File: src/rtl/instr_fetch_sequencer.sv
// Instruction fetch sequencer for the Full Nibble Processor.
// Walks the program counter through a 32-word registered-read ROM and hides
// its one-cycle latency. Each fetched word is handed to decode with a
// valid/ready handshake. Also handles branch redirects and the HALT opcode.
module instr_fetch_sequencer #(
  parameter int                    ADDR_WIDTH  = 5,
  parameter int                    DATA_WIDTH  = 24,
  parameter logic [ADDR_WIDTH-1:0] RESET_PC    = '0,
  parameter logic [3:0]            HALT_OPCODE = 4'hF,
  parameter int                    CNT_WIDTH   = 8
) (
  input  logic                  clk,
  input  logic                  reset,
  output logic [ADDR_WIDTH-1:0] rom_addr,
  input  logic [DATA_WIDTH-1:0] rom_q,
  output logic [DATA_WIDTH-1:0] instr,
  output logic [ADDR_WIDTH-1:0] instr_pc,
  output logic                  instr_valid,
  input  logic                  instr_ready,
  input  logic                  branch_valid,
  input  logic [ADDR_WIDTH-1:0] branch_target,
  output logic                  halted,
  output logic [CNT_WIDTH-1:0]  accept_count
);

  // FETCH: ROM samples pc. WAIT: ROM data arrives. VALID: offered to decode.
  typedef enum logic [1:0] {
    S_FETCH = 2'd0,
    S_WAIT  = 2'd1,
    S_VALID = 2'd2,
    S_HALT  = 2'd3
  } state_e;

  state_e                state_q,        state_d;
  logic [ADDR_WIDTH-1:0] pc_q,           pc_d;
  logic [DATA_WIDTH-1:0] instr_q,        instr_d;
  logic [ADDR_WIDTH-1:0] instr_pc_q,     instr_pc_d;
  logic                  instr_valid_q,  instr_valid_d;
  logic                  halted_q,       halted_d;
  logic [CNT_WIDTH-1:0]  accept_count_q, accept_count_d;

  logic accept;
  logic halt_op;

  assign accept  = (state_q == S_VALID) && instr_ready;
  assign halt_op = (instr_q[DATA_WIDTH-1 -: 4] == HALT_OPCODE);

  // Next-state and next-output computation for the fetch sequence.
  always_comb begin
    // NOTE: every _d gets its hold value first so no path leaves it unassigned,
    // which would otherwise infer a latch.
    state_d        = state_q;
    pc_d           = pc_q;
    instr_d        = instr_q;
    instr_pc_d     = instr_pc_q;
    instr_valid_d  = instr_valid_q;
    halted_d       = halted_q;
    accept_count_d = accept_count_q;

    // An accept is counted even when a redirect overrides where pc goes next.
    if (accept && (accept_count_q != {CNT_WIDTH{1'b1}})) begin
      accept_count_d = accept_count_q + CNT_WIDTH'(1);
    end

    unique case (state_q)
      S_FETCH: begin
        if (branch_valid) begin
          pc_d    = branch_target;
          state_d = S_FETCH;
        end else begin
          state_d = S_WAIT;
        end
      end
      S_WAIT: begin
        if (branch_valid) begin
          // The word the ROM is returning belongs to the old pc; drop it.
          pc_d    = branch_target;
          state_d = S_FETCH;
        end else begin
          instr_d       = rom_q;
          instr_pc_d    = pc_q;
          instr_valid_d = 1'b1;
          state_d       = S_VALID;
        end
      end
      S_VALID: begin
        if (branch_valid) begin
          pc_d          = branch_target;
          instr_valid_d = 1'b0;
          state_d       = S_FETCH;
        end else if (instr_ready) begin
          instr_valid_d = 1'b0;
          if (halt_op) begin
            halted_d = 1'b1;
            state_d  = S_HALT;
          end else begin
            pc_d    = pc_q + ADDR_WIDTH'(1);
            state_d = S_FETCH;
          end
        end
      end
      S_HALT: begin
        state_d = S_HALT;
      end
      default: begin
        state_d = S_FETCH;
      end
    endcase
  end

  // Register all state; reset overrides everything including HALT.
  always_ff @(posedge clk) begin
    // NOTE: non-blocking assignments here so every flop samples the values
    // that were present before this edge, independent of statement order.
    if (reset) begin
      state_q        <= S_FETCH;
      pc_q           <= RESET_PC;
      instr_q        <= '0;
      instr_pc_q     <= '0;
      instr_valid_q  <= 1'b0;
      halted_q       <= 1'b0;
      accept_count_q <= '0;
    end else begin
      state_q        <= state_d;
      pc_q           <= pc_d;
      instr_q        <= instr_d;
      instr_pc_q     <= instr_pc_d;
      instr_valid_q  <= instr_valid_d;
      halted_q       <= halted_d;
      accept_count_q <= accept_count_d;
    end
  end

  assign rom_addr     = pc_q;
  assign instr        = instr_q;
  assign instr_pc     = instr_pc_q;
  assign instr_valid  = instr_valid_q;
  assign halted       = halted_q;
  assign accept_count = accept_count_q;

endmodule
File: config.mk
export PLATFORM = asap7
export DESIGN_NAME = instr_fetch_sequencer
export DESIGN_NICKNAME = d
export VERILOG_FILES = /design/src/rtl/instr_fetch_sequencer.sv
export SDC_FILE = /design/constraint.sdc
export NUM_CORES = 1
export LEC_CHECK = 0
export BUFFER_PORTS_ARGS = -buffer_cell BUFx2_ASAP7_75t_R
export CORE_MARGIN = 1
export CORE_UTILIZATION = 35
export CORNER = TC
export CTS_CLUSTER_DIAMETER = 5
export DETAILED_ROUTE_END_ITERATION = 12
export SYNTH_ARGS = -nofsm -noshare
export SYNTH_HDL_FRONTEND = slang
export SYNTH_SLANG_ARGS = --single-unit
export TNS_END_PERCENT = 30
File: constraint.sdc
# times in ps, capacitances in fF
create_clock -name clk -period 310 [get_ports clk]
set_input_delay 31 -clock clk [delete_from_list [all_inputs] [get_ports clk]]
set_output_delay 31 -clock clk [all_outputs]
set_load 2 [all_outputs]
==> results of run 1 <==
==> cell families after synthesis <==
group | Yosys count | synth area share (%)
AO/OA/AOI/OAI | 64 | 24.7
flip-flops | 46 | 43.6
AND/OR/NAND/NOR | 71 | 20.8
buffers and inverters | 65 | 10.9
==> how the worst max path moves through the flow <==
stage,from,endpoint,slack (ps),depth (start not counted)
2_1_floorplan,state_q[1],state_q[1],72,5
3_3_place_gp,accept_count[0],accept_count[5],70,4
3_5_place_dp,state_q[0],instr[1],65,4
4_1_cts,state_q[0],instr[1],60,4
5_1_grt,state_q[0],instr[1],50,4
6_report,state_q[0],instr[1],60,4
==> metal layers <==
metal	GRT usage, %	vias to the layer above	part of all wire [%]
M1	-	975	-
M2	13.1	1233	39
M3	11.7	118	45
M4	3.23	44	11
M5	1.75	0	5.2
M6	0	0	0
M7	0	-	0
==> timing repair <==
| item | 4_1_cts | 5_1_grt |
|---|---|---|
| hold buffers | 3 | 0 |
| gates resized for setup | 0 | 0 |
| setup buffers | 0 | 0 |
| endpoints found under the setup margin | 0 | 0 |
| hold endpoints to repair | 3 | 0 |
==> metrics by stage <==
stage,cells,setup WS [ps],instance area [sq um],total power [mW],util (%)
after floorplan,246,72.3,30.8,0.242,-
after global placement,382,70.0,37.8,0.262,44.1
after detailed placement,382,65.3,37.8,0.263,44.1
after CTS,393,60.4,39.2,0.383,45.7
after global routing,393,49.9,39.2,0.391,45.7
final,393,59.6,39.2,0.380,45.7
==> cells in the mapped netlist (all sizes together) (3+ instances only) <==
cell / instances
AOI21: 7
INV: 51
NAND2: 8
NOR2: 8
AO21: 6
OA211: 34
OR4: 3
OR2: 27
BUF: 14
OR5: 3
DFFHQN: 46
OR3: 14
OA21: 7
AND3: 5
==> power by group <==
group / internal (mW) / switching [mW]
clock: 0.0677 / 0.0577
combinational: 0.0317 / 0.0303
sequential: 0.187 / 0.00527
total: 0.287 / 0.0932
==> layout make-up <==
class                      count  area share [%]
sequential                    46            34.3
clock buffer                   8            2.87
multi-input combinational    135            35.8
tap                           68            5.06
timing repair buffer          85            16.3
inverter                      51            5.70
==> placed cells by master (no fill, tap or decap), drive strengths merged, types with 3 or more instances in the layout <==
master	n
BUF	93
INV	51
DFFHQN	46
OA211	34
OR2	27
OR3	14
NAND2	8
NOR2	8
OA21	7
AOI21	7
AO21	6
AND3	5
OR5	3
OR4	3
==> worst reg2reg max path: stages, from the launching register on <==
cell and delay (ps):
DFFHQNx1 79, OR3x1 72, BUFx6f 42, OR2x2 24, OA211x2 34
==> state kept, by name, indices dropped and copies added (netlist names) <==
signal and count:
accept_count 8, instr_valid 1, instr 24, state_q 2, halted 1, instr_pc 5
rom_addr 5
==> summary.md, run 1 <==
| Metric | Value |
|---|---|
| Worst hold slack | `13.8 ps` |
| Power Density | `9700 nW/um^2` |
| Initial DRT Pass Iterations | `2` |
| Relative slew slack | `68.6%` |
| Largest cells by area after synthesis | `DFFHQNx1 44%, OA211x2 13%, OR2x2 7.7%` |
| Post-synthesis cell count | `246` |
| DRC | `0` |
| Number of cells on the worst hold path | `4` |
| Hold Path End | `rom_addr[2]` |
| Critical Path Sink Type | `flop` |
| Clock Path Buffers | `2` |
| CTS tree | `built` |
| Port Buffers | `76` |
| Synth Register Bits | `between 40 and 50` |
| Rows | `34` |
| Routed WL | `636 microns` |
| Cell taking the most area after synthesis | `DFFHQNx1` |
| Hold_sp | `branch_target[2]` |
| Top FF cell, synth | `DFFHQNx1` |
| Die X | `11.4 microns` |
| Worst vdd ir | `2.92 mV` |
| Max FO, Critical Path | `14` |
| DRT M2 WL | `250 microns` |
| Initial drt markers | `53` |
| Crit share post-route | `around 81%` |
| Via count | `between 2,000 and 2,500` |
| Clock-pin slew on the worst setup and hold paths | `43 ps` |
| Worst Path Arrival | `between 300 and 400 ps` |
| Filler cells | `447` |
| Layout cell share with drive strength beyond 1 | `around half` |
| Routability Congestion | `0.524` |
| Layout area overhead | `27.2%` |
| Area occupied by multi-input gates | `14.0 sq um` |
| Synthesized net count | `279` |
| Drt via density | `6.03` |
| Setup TNS | `0 ps` |
| Reg2reg path depth | `4` |
| GR Util All Layers | `6.08%` |
| First-pass GRT wire length | `1010 microns` |
| FFs w/ async S/R, synth | `0%` |
| Max-cap violations | `0` |
| Vias in the first global route | `around 2,300` |
| Top cell type's share of synthesized area | `a little over two fifths` |
| Hold Crit Class | `input port to flop` |
| Final Skew | `5.24 ps` |
| Total gr overflow | `0` |
| Reg2reg start | `state_q[0]` |
| I/O pin total | `77` |
| Setup Crit Path Kind | `flop to flop` |
| Largest net degree at the start of global routing | `25` |
| WP data required | `366 ps` |
| Synth unique cells | `27` |
| Critical path cell sequence | `OR3x1, BUFx6f, OR2x2, OA211x2` |
| H-tree depth | `2` |
| Max stage delay on crit path | `79 ps` |
| Startpoint Class | `flop` |
| Dpl hpwl | `476 microns` |
| Synth warn | `1` |
| Run status | `completed` |
| DR WL M4 | `68 microns` |
| Total CTS buffers | `5` |
| Clk Latency, worst-skew pair | `56 ps` |
| Cell Area, Synth | `30.8 sq um` |
| Final ANT Viol Nets | `0` |
| Sequential cell area | `13.4 sq um` |
| Final setup fails | `0` |
| Register area share after synthesis | `43.6%` |
| RSZ-0062 raised after global routing | `no` |
| Die H | `11.4 microns` |
| LEAKAGE | `37.1 nW` |
| Slew of the pin with the lowest slew margin | `101 ps` |
| Ant. Diodes | `0` |
| Flop-to-flop setup slack | `60 ps` |
| Die ar. | `about 130 sq um` |
| Crit Reg-Reg Endpoint | `instr[1]` |
| Fmax | `3990 MHz` |
| Clock Tree Root | `BUFx2` |
| Kind of cell adding the most delay to the critical path | `simple AND/OR/NAND/NOR gates` |
| Final hold violation count | `0` |
| WL per Instance | `1.62 microns` |
| Initial Util | `35.9%` |
| Syn avg cell area | `0.125 sq um` |
| Core area | `between 80 and 90 sq um` |
| Slowest cell on crit path | `DFFHQNx1` |
| Nets | `357` |
| Fin crit period | `approximately 250 ps` |
| M3 Wirelength | `approximately 280 microns` |
| Final Slew Violations | `0` |
| CTS sink cnt | `between 40 and 50` |
| Buf/Inv on CP | `1` |
(Power assumes the default switching activity.)
==> run 2: changes to the inputs <==
==> constraint.sdc (replaced) <==
# times in ps, capacitances in fF
create_clock -name clk -period 240 [get_ports clk]
set_input_delay 24 -clock clk [delete_from_list [all_inputs] [get_ports clk]]
set_output_delay 24 -clock clk [all_outputs]
set_load 2 [all_outputs]
==> summary.md, run 2 (synthesized netlist as in run 1, its figures left out) <==
| Metric | Value |
|---|---|
| I/O pin total | `77 (unchanged)` |
| Final Skew | `4.83 ps (-0.409 ps)` |
| Final hold violation count | `0 (unchanged)` |
| Design internal power | `0.317 mW (+10%)` |
| Post-layout util | `46.4% (+0.77 points)` |
| Sequential cell area | `13.4 sq um (unchanged)` |
| Crit Reg-Reg Endpoint | `rom_addr[4]` |
| Setup TNS | `0 ps (unchanged)` |
| Area occupied by multi-input gates | `14.0 sq um (unchanged)` |
| LEAKAGE | `38.6 nW (+3.9%)` |
| Fin crit period | `229 ps (-21.6 ps)` |
| Number of cells on the worst hold path | `4 (unchanged)` |
| Max-cap violations | `0 (unchanged)` |
| Kind of cell adding the most delay to the critical path | `compound AO/OA/AOI/OAI gates` |
| Clock-pin slew on the worst setup and hold paths | `40 ps (-3 ps)` |
| Switch share | `27.0% (+2.5 points)` |
| Clock Path Buffers | `2 (unchanged)` |
| Buf/Inv on CP | `1 (unchanged)` |
| Net Sw Power | `0.117 mW (+26%)` |
| Hold_sp | `branch_target[2]` |
| Layout cell share with drive strength beyond 1 | `53.3% (+1.9 points)` |
| Setup ws final | `11.3 ps (-48.4 ps)` |
| Most common cell after layout, fill and taps aside | `BUFx2` |
| Final setup fails | `0 (unchanged)` |
| Sequential power share | `56.8% (+6.1 points)` |
| Combinational group share of total power | `19.7% (+3.4 points)` |
| First-pass GRT wire length | `1000 microns (-0.50%)` |
| Initial DRT Pass Iterations | `3 (+1)` |
| Hold Path End | `rom_addr[2]` |
| Largest register FFs | `24 (unchanged)` |
| Hold Crit Class | `input port to flop` |
| Cts repair resizes | `0 (unchanged)` |
| GR Util All Layers | `6.04% (-0.043 points)` |
| Reg2reg path depth | `5 (+1)` |
| Critical path cell sequence | `BUFx3, NOR2x1, AO21x1, OR3x1, AO33x2` |
| Die H | `11.4 microns (unchanged)` |
| Rows | `34 (unchanged)` |
| Crit share post-route | `95.3% (+15 points)` |
| Dpl cells | `395 (+3.4%)` |
| Critical Path Sink Type | `flop` |
| Relative slew slack | `79.3% (+11 points)` |
| Via count | `2,397 (+1.1%)` |
| Pre-CTS setup slack | `14.9 ps (-50.4 ps)` |
| Clock Tree Root | `BUFx2` |
| DRC | `0 (unchanged)` |
| RSZ-0062 raised after global routing | `no` |
| Filler cells | `463 (+3.6%)` |
| Slew of the pin with the lowest slew margin | `66.3 ps (-34.3 ps)` |
| Die X | `11.4 microns (unchanged)` |
| Routed WL | `634 microns (-0.31%)` |
| Max FO, Critical Path | `14 (unchanged)` |
| Power Density | `10,900 nW/um^2 (+12%)` |
| Fmax | `4370 MHz (+9.5%)` |
| Post-route cell area | `39.8 sq um (+1.7%)` |
| Ant. Diodes | `0 (unchanged)` |
| Reg2reg start | `state_q[1]` |
| Total gr overflow | `0 (unchanged)` |
| Dpl cell area | `39.0 sq um (+3.0%)` |
| Worst vdd ir | `2.89 mV (-1.2%)` |
| Die ar. | `129 sq um (unchanged)` |
| Slowest cell on crit path | `DFFHQNx1` |
| Clk Latency, worst-skew pair | `55 ps (about the same)` |
| Total Power | `0.434 mW (+14%)` |
| Setup Crit Path Kind | `flop to flop` |
| Vias in the first global route | `2,318 (+0.65%)` |
| Drt via density | `5.90 (-2.1%)` |
| Port Buffers | `76 (unchanged)` |
| Total CTS buffers | `5 (unchanged)` |
| Most frequent cells in the layout | `84 x BUFx2, 51 x INVx1, 46 x DFFHQNx1` |
| H-tree depth | `2 (unchanged)` |
| Flop-to-flop setup slack | `11 ps (-48 ps)` |
| WP data required | `295 ps (-71 ps)` |
| Routability Congestion | `0.533 (+1.8%)` |
| Core area | `85.8 sq um (unchanged)` |
| Layout area overhead | `29.4%` |
| Final ANT Viol Nets | `0 (unchanged)` |
| Initial drt markers | `67 (+26%)` |
| WL per Instance | `1.56 microns (-3.5%)` |
| Run status | `completed` |
| CTS sink cnt | `46 (unchanged)` |
| Nets | `371 (+3.9%)` |
| CTS tree | `built` |
| Max stage delay on crit path | `61 ps (-18 ps)` |
| Dpl hpwl | `481 microns (+1.0%)` |
| Worst hold slack | `7.75 ps (-6.05 ps)` |
| Startpoint Class | `flop` |
| Final Slew Violations | `0 (unchanged)` |
| Worst Path Arrival | `284 ps (-23 ps)` |
| Post-route insts no fill | `406 (+3.3%)` |
| Clock share of power | `23.5% (-9.5 points)` |
| Initial Util | `35.9% (unchanged)` |
| Largest net degree at the start of global routing | `35 (+40%)` |
## run 2: tightest hold or removal path, cell delays in order
cell	delay, ps
BUFx2	15
BUFx2	18
AOI21x1	11
AOI211x1	15
## run 2: per-layer routing
layer | wire length [microns] | track usage (%) | vias up
M5 | 42 | 2.45 | 0
M3 | 279 | 11.6 | 110
M4 | 62 | 2.68 | 49
M2 | 250 | 12.9 | 1236
M1 | - | - | 1002
M6 | 0 | 0 | 0
M7 | 0 | 0 | -
## run 2: worst max path at each step
| stage | startpoint | endpoint | slack [ps] | cells after the start |
|---|---|---|---|---|
| floorplan | state_q[1] | state_q[1] | 2 | 5 |
| global placement | state_q[1] | rom_addr[4] | 17 | 5 |
| detailed placement | state_q[1] | rom_addr[4] | 15 | 5 |
| CTS | instr[22] | rom_addr[2] | 6 | 5 |
| global route | state_q[1] | rom_addr[4] | 5 | 5 |
| finish | state_q[1] | rom_addr[4] | 11 | 5 |
## run 2: final cells by class
| class | count | share of cell area [%] |
|---|---|---|
| Multi-Input combinational cell | 135 | 35.2 |
| Sequential cell | 46 | 33.7 |
| Timing Repair Buffer | 99 | 19.2 |
| Inverter | 51 | 5.60 |
| Tap cell | 68 | 4.98 |
| Clock buffer | 6 | 1.21 |
| Clock inverter | 1 | 0.183 |
## run 2: repair_timing
| action | in CTS | in global routing |
|---|---|---|
| setup buffers | 0 | 1 |
| hold buffers | 4 | 0 |
| setup endpoints to repair | 0 | 1 |
| endpoints found under the hold margin | 5 | 0 |
## run 2: power groups by stage
stage | Clock [mW] | Sequential [mW] | Combinational (mW)
2_1_floorplan | 0 | 0.259 | 0.0535
3_3_place_gp | 0 | 0.257 | 0.0850
3_5_place_dp | 0 | 0.257 | 0.0850
4_1_cts | 0.104 | 0.247 | 0.0865
5_1_grt | 0.110 | 0.247 | 0.0903
6_report | 0.102 | 0.247 | 0.0855
==> run 3: changes to the inputs <==
==> constraint.sdc (replaced) <==
# times in ps, capacitances in fF
create_clock -name clk -period 200 [get_ports clk]
set_input_delay 20 -clock clk [delete_from_list [all_inputs] [get_ports clk]]
set_output_delay 20 -clock clk [all_outputs]
set_load 2 [all_outputs]
==> summary.md, run 3 (synthesized netlist as in run 1, its figures left out) <==
| Metric | Value |
|---|---|
| Net Sw Power | `0.149 mW (+27%)` |
| Crit Reg-Reg Endpoint | `accept_count[7]` |
| Die X | `11.4 microns (unchanged)` |
| Vias in the first global route | `2,478 (+6.9%)` |
| CTS tree | `built` |
| Slowest cell on crit path | `DFFHQNx1` |
| Final Skew | `5.17 ps (+0.337 ps)` |
| Setup Crit Path Kind | `flop to flop` |
| Hold Crit Class | `input port to flop` |
| Via count | `2,519 (+5.1%)` |
| Dpl cells | `407 (+3.0%)` |
| Total gr overflow | `0 (unchanged)` |
| Kind of cell adding the most delay to the critical path | `simple AND/OR/NAND/NOR gates` |
| Clock-pin slew on the worst setup and hold paths | `43 ps (+3 ps)` |
| Max-cap violations | `0 (unchanged)` |
| Layout cell share with drive strength beyond 1 | `59.8% (+6.5 points)` |
| Combinational group share of total power | `20.8% (+1.1 points)` |
| Slew of the pin with the lowest slew margin | `49.9 ps (-16.4 ps)` |
| Dpl hpwl | `502 microns (+4.3%)` |
| Reg2reg start | `state_q[1]` |
| Critical Path Sink Type | `flop` |
| Largest net degree at the start of global routing | `23 (-34%)` |
| Rows | `34 (unchanged)` |
| Failing checks | `setup timing` |
| Sequential power share | `54.1% (-2.7 points)` |
| Hold_sp | `branch_target[2]` |
| Final Slew Violations | `0 (unchanged)` |
| M3 Wirelength | `307 microns (+10%)` |
| Routability Congestion | `0.528 (-0.98%)` |
| Worst hold slack | `4.20 ps (-3.56 ps)` |
| CTS sink cnt | `46 (unchanged)` |
| Clk Latency, worst-skew pair | `56 ps (about the same)` |
| Reg2reg path depth | `4 (-1)` |
| Largest register FFs | `24 (unchanged)` |
| Final setup fails | `44 (+44)` |
| Critical path cell sequence | `BUFx3, OR5x1, OR3x1, AOI21x1` |
| DRC | `0 (unchanged)` |
| Initial Util | `35.9% (unchanged)` |
| WP depth | `4 (-1)` |
| Number of cells on the worst hold path | `4 (unchanged)` |
| Initial DRT Pass Iterations | `4 (+1)` |
| DRT M2 WL | `278 microns (+11%)` |
| Most frequent cells in the layout | `75 x BUFx2, 46 x DFFHQNx1, 40 x INVx1` |
| GR Util All Layers | `6.49% (+0.46 points)` |
| Flop-to-flop setup slack | `-28 ps (-40 ps)` |
| Routed WL | `696 microns (+9.8%)` |
| Worst vdd ir | `4.31 mV (+49%)` |
| Die H | `11.4 microns (unchanged)` |
| Fin crit period | `228 ps (-0.479 ps)` |
| Most common cell after layout, fill and taps aside | `BUFx2` |
| Buf/Inv on CP | `1 (unchanged)` |
| I/O pin total | `77 (unchanged)` |
| Switch share | `27.2% (+0.22 points)` |
| Setup ws final | `-28.3 ps (-39.5 ps)` |
| Clock share of power | `25.0% (+1.5 points)` |
| Run status | `complete, but fails checks` |
| Die ar. | `129 sq um (unchanged)` |
| Layout area overhead | `39.0%` |
| Worst Path Arrival | `269 ps (-14 ps)` |
| Hold Path End | `rom_addr[2]` |
| Fmax | `4380 MHz (+0.21%)` |
| First-pass GRT wire length | `1080 microns (+7.6%)` |
| Nets | `390 (+5.1%)` |
| Drt via density | `5.91 (+0.16%)` |
| Post-route insts no fill | `426 (+4.9%)` |
| Total CTS buffers | `5 (unchanged)` |
| Clock Path Buffers | `2 (unchanged)` |
| Crit share post-route | `114% (+19 points)` |
| Startpoint Class | `flop` |
| Max stage delay on crit path | `72 ps (+11 ps)` |
| Post-layout util | `49.9% (+3.5 points)` |
| Clock Tree Root | `BUFx2` |
| H-tree depth | `2 (unchanged)` |
| DR WL M4 | `74 microns (+19%)` |
| RSZ-0062 raised after global routing | `yes` |
| Power Density | `12,800 nW/um^2 (+18%)` |
| Port Buffers | `76 (unchanged)` |
| WP data required | `241 ps (-54 ps)` |
| Core area | `85.8 sq um (unchanged)` |
| WL per Instance | `1.63 microns (+4.6%)` |
| Final ANT Viol Nets | `0 (unchanged)` |
| Initial drt markers | `39 (-42%)` |
| Design internal power | `0.399 mW (+26%)` |
| Final hold violation count | `0 (unchanged)` |
| Max FO, Critical Path | `5 (-9)` |
| Ant. Diodes | `0 (unchanged)` |
| LEAKAGE | `45.6 nW (+18%)` |
| Relative slew slack | `84.4% (+5.1 points)` |
## run 3: changes by cell type in the layout (fill, tap and decap cells not counted), moves of 2 or more
| cell | delta |
|---|---|
| BUFx2 | -9 |
| BUFx3 | +15 |
| INVx2 | +8 |
| BUFx6f | +12 |
| INVx3 | +2 |
| BUFx4f | +2 |
| INVx1 | -11 |
## run 3: metrics by stage
| step | setup WS [ps] | total power, mW | cell area [sq um] | TNS [ps] |
|---|---|---|---|---|
| finish | -28.3 | 0.548 | 42.8 | -582 |
| global route | -29.3 | 0.567 | 42.8 | -714 |
| CTS | -27.3 | 0.548 | 41.7 | -573 |
| detailed placement | -24.4 | 0.415 | 40.2 | -356 |
| global placement | -21.6 | 0.415 | 40.2 | -301 |
| floorplan | -30.1 | 0.375 | 30.9 | -758 |
## run 3: worst reg2reg max path, stage delays in order (launching register included)
cell,delay [ps]
DFFHQNx1,72
BUFx3,28
OR5x1,63
OR3x1,38
AOI21x1,13
## run 3: how the worst max path moves through the flow
stage | slack [ps] | to | start
finish | -28 | accept_count[7] | state_q[1]
global route | -29 | accept_count[7] | state_q[1]
CTS | -27 | accept_count[7] | state_q[1]
detailed placement | -24 | accept_count[7] | accept_count[2]
global placement | -22 | accept_count[7] | accept_count[1]
floorplan | -30 | accept_count[7] | accept_count[0]
## run 3: final cells by class
class | instances | area, sq um
clock inverter | 1 | 0.102
inverter | 51 | 2.43
fill | 483 | 43.0
clock buffer | 7 | 0.598
tap | 68 | 1.98
multi-input combinational | 135 | 14.1
sequential | 46 | 13.4
timing repair buffer | 118 | 10.1
## run 3: power by group through the flow
stage          Combinational [mW]  Sequential (mW)  Clock (mW)
5_1_grt                     0.120            0.297       0.150
3_3_place_gp                0.106            0.309           0
6_report                    0.114            0.297       0.137
4_1_cts                     0.110            0.297       0.141
2_1_floorplan              0.0651            0.310           0
3_5_place_dp                0.106            0.309           0
## run 3: layer usage
layer / share of wire, % / global-route usage (%) / up-vias
M1: - / - / 1041
M2: 40 / 14.2 / 1304
M3: 44 / 12.8 / 134
M4: 11 / 2.65 / 40
M5: 5.2 / 1.99 / 0
M6: 0 / 0 / 0
M7: 0 / 0 / -
## run 3: repair_timing
action                                 4_1_cts  5_1_grt
hold buffers                                 3        1
setup endpoints to repair                   49       56
cloned                                       1        2
setup buffers                                3        1
resized for setup                            9       29
endpoints found under the hold margin        4        1
pin swaps                                   25        9
